### config.mk
export PLATFORM = asap7
export DESIGN_NAME = single_read_single_write_reg
export DESIGN_NICKNAME = d
export VERILOG_FILES = /design/src/rtl/single_read_single_write_reg.sv
export SDC_FILE = /design/constraint.sdc
export NUM_CORES = 1
export LEC_CHECK = 0
export BUFFER_PORTS_ARGS = -buffer_cell BUFx2_ASAP7_75t_R
export CAP_MARGIN = 20
export CORE_UTILIZATION = 35
export CORNER = TC
export DETAILED_ROUTE_END_ITERATION = 10
export GPL_ROUTABILITY_DRIVEN = 0
export GPL_TIMING_DRIVEN = 0
export PLACE_DENSITY_LB_ADDON = 0.08
export SKIP_LAST_GASP = 1
export SLEW_MARGIN = 20
export SYNTH_ARGS = -nofsm -noshare
export SYNTH_HDL_FRONTEND = slang
export SYNTH_SLANG_ARGS = --single-unit
### constraint.sdc
# times in ps, capacitances in fF
create_clock -name clk -period 120 [get_ports clk]
set_input_delay 12 -clock clk [delete_from_list [all_inputs] [get_ports clk]]
set_output_delay 12 -clock clk [all_outputs]
set_load 2 [all_outputs]
### src/rtl/single_read_single_write_reg.sv
`timescale 1ns/1ps
// ---------------------------------------------------------------------------
// single_read_single_write_reg
//
// Purpose:
//   A single width-bit storage register with one write port and one read port.
//   A write lands on the rising edge of clk when write_enable is high, and the
//   stored word appears on read_data right after that edge. Reset is
//   asynchronous and active-high. It loads RESET_VALUE immediately and takes
//   priority over any write.
//
// Parameters:
//   width       - data width in bits (1 or more), default 16
//   RESET_VALUE - value loaded into the register by reset, default 0
//
// Ports (positional order):
//   write_data   [width-1:0] in  - word to be stored
//   clk                      in  - clock, rising edge active
//   reset                    in  - asynchronous active-high reset
//   write_enable             in  - store write_data on the next rising edge
//   read_data    [width-1:0] out - current stored word
//
// Optional feature (macro WRITE_BYPASS_EN):
//   When this macro is defined, read_data shows write_data combinationally
//   while write_enable=1 and reset=0. This gives an early look at the word
//   about to be written. In the default build the macro is not defined, and
//   read_data is always the flop output with no path from the inputs.
//   Register update behaviour is the same in both builds.
// ---------------------------------------------------------------------------
module single_read_single_write_reg #(
  parameter int               width       = 16,
  parameter logic [width-1:0] RESET_VALUE = '0
) (
  input  logic [width-1:0] write_data,
  input  logic             clk,
  input  logic             reset,
  input  logic             write_enable,
  output logic [width-1:0] read_data
);

  logic [width-1:0] data_q;
  logic [width-1:0] data_d;

  // Next-state selection: take the whole incoming word when a write is
  // requested, otherwise recirculate the stored word so the register holds.
  always_comb begin
    data_d = data_q;
    if (write_enable) begin
      data_d = write_data;
    end
  end

  // Storage flop. Reset is in the sensitivity list so that it takes effect
  // at once without waiting for a clock edge. Any write at an edge where
  // reset is high is discarded.
  always_ff @(posedge clk or posedge reset) begin
    if (reset) begin
      data_q <= RESET_VALUE;
    end else begin
      data_q <= data_d;
    end
  end

`ifdef WRITE_BYPASS_EN
  // Bypass build: forward the pending write word to the read port.
  // The reset term keeps read_data at RESET_VALUE while reset is held,
  // even if a write is being requested at the same time.
  assign read_data = (write_enable && !reset) ? write_data : data_q;
`else
  // Default build: read port comes straight from the flop.
  assign read_data = data_q;
`endif

endmodule

* Yosys cells after proc, flatten, opt, wreduce, memory -nomap -nowiden
Cells that the tools add are included. W data, S select, Z words.
Storage, ports and cells: bits in registers 16, output and inout bits 16, word-level logic and storage cells 1

* Logic depth before layout (Yosys ltp)
Gate-level depths: netlist of the first run.
word-level depth 0, mapped depth 3, mapped depth without buffers 3

* Worst setup path after synthesis of the first run
No wires, ideal clock.
path kind reg-to-reg, from reg, netlist name read_data[0], to reg data_q[0], in the netlist read_data[0], data arrival time 94.5 ps, slack 6.7 ps, cell stages (with the launch flop) 3, path buffers 0, path through DFFASRHQNx1 > INVx1 > OA21x2
RTL lines:
- to (signal assigned) | line 60 | data_q <= data_d;
- to (decl) | line 41 | logic [width-1:0] data_q;

* Worst setup path after layout of the first run
from reg data_q[8], in the netlist read_data[8], to out read_data[8]
RTL lines:
- to (decl) | line 38 | output logic [width-1:0] read_data
No word-level cell between the ends.

==> results.cfg, run 1 <==
[grt]
grt_pass1_vias = 937
grt_use_total = 0.0532
grt_pass1_wl_microns = 388
grt_start_max_net_pins = 17
grt.overflow.total = 0

[floorplan]
fp.dieArea_sq_um = 57.7
core_sq_um = 30.0
start_util = 0.365
die_h_microns = 7.60
io_pins = 35
rows = 20
die_width_microns = 7.60

[logic_synthesis]
yosys_register_bits = 16
yosys.area_share.simple = 0.128
syn_inst = 85
synth_compound_area_frac = 0.149
synth_comb_area_leader = buffers and inverters
yosys_warnings = 1
synth_seq_area_share = 0.553
synth_cell_type_count = 7
syn_area_sq_um = 11.0
synth.avg_cell_area_sq_um = 0.129
synthAdderAreaFrac = 0
synth-xor-area-share = 0

[clock_tree]
clk_latency_ps = 43
path_clk_slew_ps = 29
clock_path_buffers = 2
htree_levels = 1
clockRootBuffer = BUFx2
cts.sinks = 16
numCtsBuffers = 3
tritoncts = built

[worst_setup_path]
worstPathMaxFanout = 2
slowest_delay_ps = 59
cp_data_required_time_ps = 108
worstPathCellList = INVx1 > BUFx3
endpoint_kind = primary output
rrSetupSlack_ps = -8
reg2reg_depth = 3
crit_arrival_ps = 142
critPathLaunchType = flip-flop
rr_startpoint = read_data[1]$_DFFE_PP0P_
reg2reg_to = read_data[1]$_DFFE_PP0P_
criticalPathCategory = reg -> out
critPathSlowestCell = DFFASRHQNx1

[timing]
hold_viol_final = 0
period_minus_slack_ps = 154
finalCritPeriodShare = 1.28
maxSlewHeadroom = 0.590
maxSlewViolCount = 0
worstMarginPinSlew_ps = 131
fin_ws_ps = -34.1
rsz0062_at_grt = yes
worst_clock_skew_ps = 0
fmax_ghz = 6.49
setup_viol = 29

[placed_design]
dp_hpwl_microns = 164
placed_cells = 174
placed_area_sq_um = 15.3
port_buffers = 34

[route]
wl_m2_microns = 82
drc = 0
wl_m3_microns = 116
dr_wl_m4_microns = 17
wire_per_inst_microns = 1.11
viasPerCell = 4.35
routed_wl_microns = 233
drt_iter0_drc = 9
num_vias = 913
antenna_left = 0
first_pass_iters = 2

[pwr]
ir_drop_mv = 10.7
p_sw_uw = 106
leakage_uw = 0.0129
swShare = 0.282
power.density_nw_per_um2 = 20400
clkPwrFrac = 0.273
power_frac_comb = 0.322
p_int_uw = 270
seqPwrFrac = 0.405

[layout]
area.growth.synth_to_final_pct = 68.0
final_cell_area_sq_um = 18.4
n_antenna_cell = 0
fin_nets = 190
layout-drive-gt1-share = 0.524
fillCellCount = 181
stdcell_count = 210
final_util = 0.613
layout_common_cells = BUFx2 (40), INVx1 (33), BUFx3 (30)
layout_commonest_cell = BUFx2
largest_reg_flops = 16

[hold_path]
hold_start = write_data[9]
hold_depth = 5
hold_end = read_data[9]$_DFFE_PP0P_
hp-class = in -> reg

[run_status]
status = complete, but fails checks
violations = setup timing

[run]
cap_violations = 0
## metal layers
| metal | global-route usage | share of wire | vias to the layer above |
|---|---|---|---|
| M1 | - | - | 387 |
| M2 | 0.0981 | 0.35 | 456 |
| M3 | 0.108 | 0.50 | 46 |
| M4 | 0.0235 | 0.073 | 24 |
| M5 | 0.0328 | 0.073 | 0 |
| M6 | 0 | 0 | 0 |
| M7 | 0 | 0 | - |
## per-stage QoR
step           hold WS [ps]  TNS, ps  setup slack, ps  total power, uW
6_report               10.0     -580            -34.1              377
5_1_grt                8.23     -732            -43.3              390
4_1_cts                8.54     -562            -35.1              372
3_5_place_dp           46.2    -10.8            -1.69              245
3_3_place_gp           45.5    -9.62            -1.42              244
2_1_floorplan          22.3        0             6.70              213
## cell type report
| class | count | area, sq um | share of cell area |
|---|---|---|---|
| Sequential cell | 16 | 6.07 | 0.329 |
| Timing Repair Buffer | 66 | 5.23 | 0.284 |
| Tap cell | 40 | 1.17 | 0.0633 |
| Clock buffer | 4 | 0.394 | 0.0214 |
| Tie cell | 16 | 0.700 | 0.0380 |
| Inverter | 33 | 1.44 | 0.0784 |
| Multi-Input combinational cell | 32 | 3.03 | 0.165 |
| Buffer | 3 | 0.379 | 0.0206 |
## Yosys cell counts
cell type	n	area, sq um
OA21x2	16	1.63
TIEHIx1	1	0.0437
BUFx6f	2	0.292
DFFASRHQNx1	16	6.07
NAND2x1	16	1.40
INVx1	33	1.44
BUFx3	1	0.0875
## what timing repair did
action                     4_1_cts  5_1_grt
hold buffers                    19        0
gates resized for setup         16        0
setup buffers                    7        9
hold endpoints to repair        32        0
setup endpoints to repair       16       23
cloned                           0        0
## power by group through the flow
stage | Sequential [uW] | Combinational, uW | Clock, uW
finish | 152 | 121 | 103
global route | 153 | 128 | 110
CTS | 152 | 114 | 106
detailed placement | 157 | 88.1 | 0
global placement | 156 | 87.3 | 0
floorplan | 156 | 56.8 | 0
## critical path: cells and delay by family, from the launching register on
kind	cells	cell delay [ps]
buffers and inverters	2	39
flip-flops	1	59
## worst max path at each step
stage	slack (ps)	start	cells after the start	to
after CTS	-35	read_data[1]$_DFFE_PP0P_	2	read_data[1]
after floorplan	7	read_data[0]$_DFFE_PP0P_	2	read_data[0]$_DFFE_PP0P_
final	-34	read_data[8]$_DFFE_PP0P_	2	read_data[8]
after global placement	-1	write_enable	4	read_data[5]$_DFFE_PP0P_
after global routing	-43	read_data[8]$_DFFE_PP0P_	2	read_data[8]
after detailed placement	-2	write_enable	4	read_data[6]$_DFFE_PP0P_
## logic make-up after synthesis
logic type             Yosys count
AOI/OAI and AO/OA               16
other                            1
DFF                             16
and+or+nand+nor                 16
buffers and inverters           36
Power figures use the tool's default switching activity.
==> run 2: changes to the inputs <==
--- a/config.mk
+++ b/config.mk
@@ -7,12 +7,15 @@
 export LEC_CHECK = 0
 export BUFFER_PORTS_ARGS = -buffer_cell BUFx2_ASAP7_75t_R
 export CAP_MARGIN = 20
-export CORE_UTILIZATION = 35
+export CELL_PAD_IN_SITES_DETAIL_PLACEMENT = 2
+export CELL_PAD_IN_SITES_GLOBAL_PLACEMENT = 2
+export CORE_UTILIZATION = 29
 export CORNER = TC
 export DETAILED_ROUTE_END_ITERATION = 10
 export GPL_ROUTABILITY_DRIVEN = 0
 export GPL_TIMING_DRIVEN = 0
 export PLACE_DENSITY_LB_ADDON = 0.08
+export SKIP_CTS_REPAIR_TIMING = 1
 export SKIP_LAST_GASP = 1
 export SLEW_MARGIN = 20
 export SYNTH_ARGS = -nofsm -noshare
==> results.cfg, run 2 (same netlist as run 1, synthesis figures left out) <==
[run_status]
status = complete, but fails checks
violations = hold timing, setup timing

[layout]
n_antenna_cell = 0
fin_nets = 187
layout_commonest_cell = BUFx2
layout_common_cells = BUFx2 (39), INVx1 (33), BUFx3 (28)
largest_reg_flops = 16
seqCellArea_sq_um = 6.07
area.growth.synth_to_final_pct = 65.2
fillCellCount = 288
multi_input_area_sq_um = 3.03
layout-drive-gt1-share = 0.512
final_cell_area_sq_um = 18.1

[timing]
setup_viol = 27
rsz0062_at_grt = yes
finalSetupTns_ps = -567
period_minus_slack_ps = 155
fmax_ghz = 6.44
worst_clock_skew_ps = 0
maxSlewHeadroom = 0.561
fin_ws_ps = -35.3
hold_viol_final = 13
timing.hold.ws_ps = -2.56
maxSlewViolCount = 0
worstMarginPinSlew_ps = 141
finalCritPeriodShare = 1.29

[worst_setup_path]
rr_startpoint = read_data[5]$_DFFE_PP0P_
critical_path.startpoint = read_data[5]$_DFFE_PP0P_
worstPathMaxFanout = 2
cp_data_required_time_ps = 108
reg2reg_depth = 3
reg2reg_to = read_data[5]$_DFFE_PP0P_
endpoint_kind = primary output
crit_arrival_ps = 143
critPathLaunchType = flip-flop
criticalPathCategory = reg -> out
rrSetupSlack_ps = -9

[clock_tree]
htree_levels = 1
path_clk_slew_ps = 28
clockRootBuffer = BUFx2
clock_path_buffers = 2
tritoncts = built
clk_latency_ps = 43
cts.sinks = 16
numCtsBuffers = 3

[route]
antenna_left = 0
wire_per_inst_microns = 1.37
drc = 0
num_vias = 962
drt_iter0_drc = 0
wl_m3_microns = 145
dr_wl_m4_microns = 21
first_pass_iters = 1
viasPerCell = 4.58
routed_wl_microns = 287
wl_m2_microns = 101

[pwr]
p_total_uw = 345
power.density_nw_per_um2 = 19100
p_int_uw = 241
power_frac_comb = 0.345
ir_drop_mv = 4.94
swShare = 0.303
p_sw_uw = 104
seqPwrFrac = 0.442
leakage_uw = 0.0124
clkPwrFrac = 0.212

[grt]
grt_pass1_vias = 945
grt_use_total = 0.0496
grt.overflow.total = 0
grt_pass1_wl_microns = 406
grt_start_max_net_pins = 17

[placed_design]
dp_hpwl_microns = 192
port_buffers = 34
placed_area_sq_um = 15.4

[floorplan]
io_pins = 35
core_sq_um = 36.2
fp.dieArea_sq_um = 66.4
die_width_microns = 8.15
rows = 22
start_util = 0.302
die_h_microns = 8.15

[run]
cap_violations = 0

[hold_path]
hp-class = in -> async
## run 2: layout make-up
type	instances	share of cell area
inverter	33	0.0797
timing repair buffer	63	0.275
clock buffer	3	0.0121
tie	16	0.0386
sequential	16	0.335
multi-input combinational	32	0.167
tap	44	0.0709
buffer	3	0.0209
## run 2: worst max-delay path by stage
stage / endpoint / slack (ps)
3_3_place_gp: read_data[9]$_DFFE_PP0P_ / -1
3_5_place_dp: read_data[8]$_DFFE_PP0P_ / -3
5_1_grt: read_data[9] / -41
2_1_floorplan: read_data[0]$_DFFE_PP0P_ / 7
6_report: read_data[5] / -35
4_1_cts: read_data[9] / -36
## run 2: power by group through the flow
stage          clock network (uW)  registers (uW)  logic, uW
6_report                     73.2             153        119
3_3_place_gp                    0             156       87.7
4_1_cts                      75.6             153       89.8
3_5_place_dp                    0             157       89.4
2_1_floorplan                   0             156       56.8
5_1_grt                      82.3             153        126
## run 2: metal layers
| metal | part of all wire | GRT usage | up-vias |
|---|---|---|---|
| M1 | - | - | 381 |
| M2 | 0.35 | 0.0872 | 505 |
| M3 | 0.51 | 0.100 | 52 |
| M4 | 0.073 | 0.0235 | 24 |
| M5 | 0.066 | 0.0338 | 0 |
| M6 | 0 | 0 | 0 |
| M7 | 0 | 0 | - |
## run 2: worst max-delay path, stage by stage (launching register included)
cell and delay (ps):
DFFASRHQNx1 61, INVx1 17, BUFx3 22
## run 2: through the flow
| step | setup WS, ps | hold WS (ps) | instances | util |
|---|---|---|---|---|
| after floorplan | 6.70 | 22.3 | 100 | - |
| after global placement | -1.16 | 45.7 | 178 | 0.424 |
| after detailed placement | -2.64 | 46.4 | 178 | 0.424 |
| after CTS | -36.2 | -6.32 | 181 | 0.430 |
| after global routing | -40.8 | 1.10 | 210 | 0.500 |
| final | -35.3 | -2.56 | 210 | 0.500 |
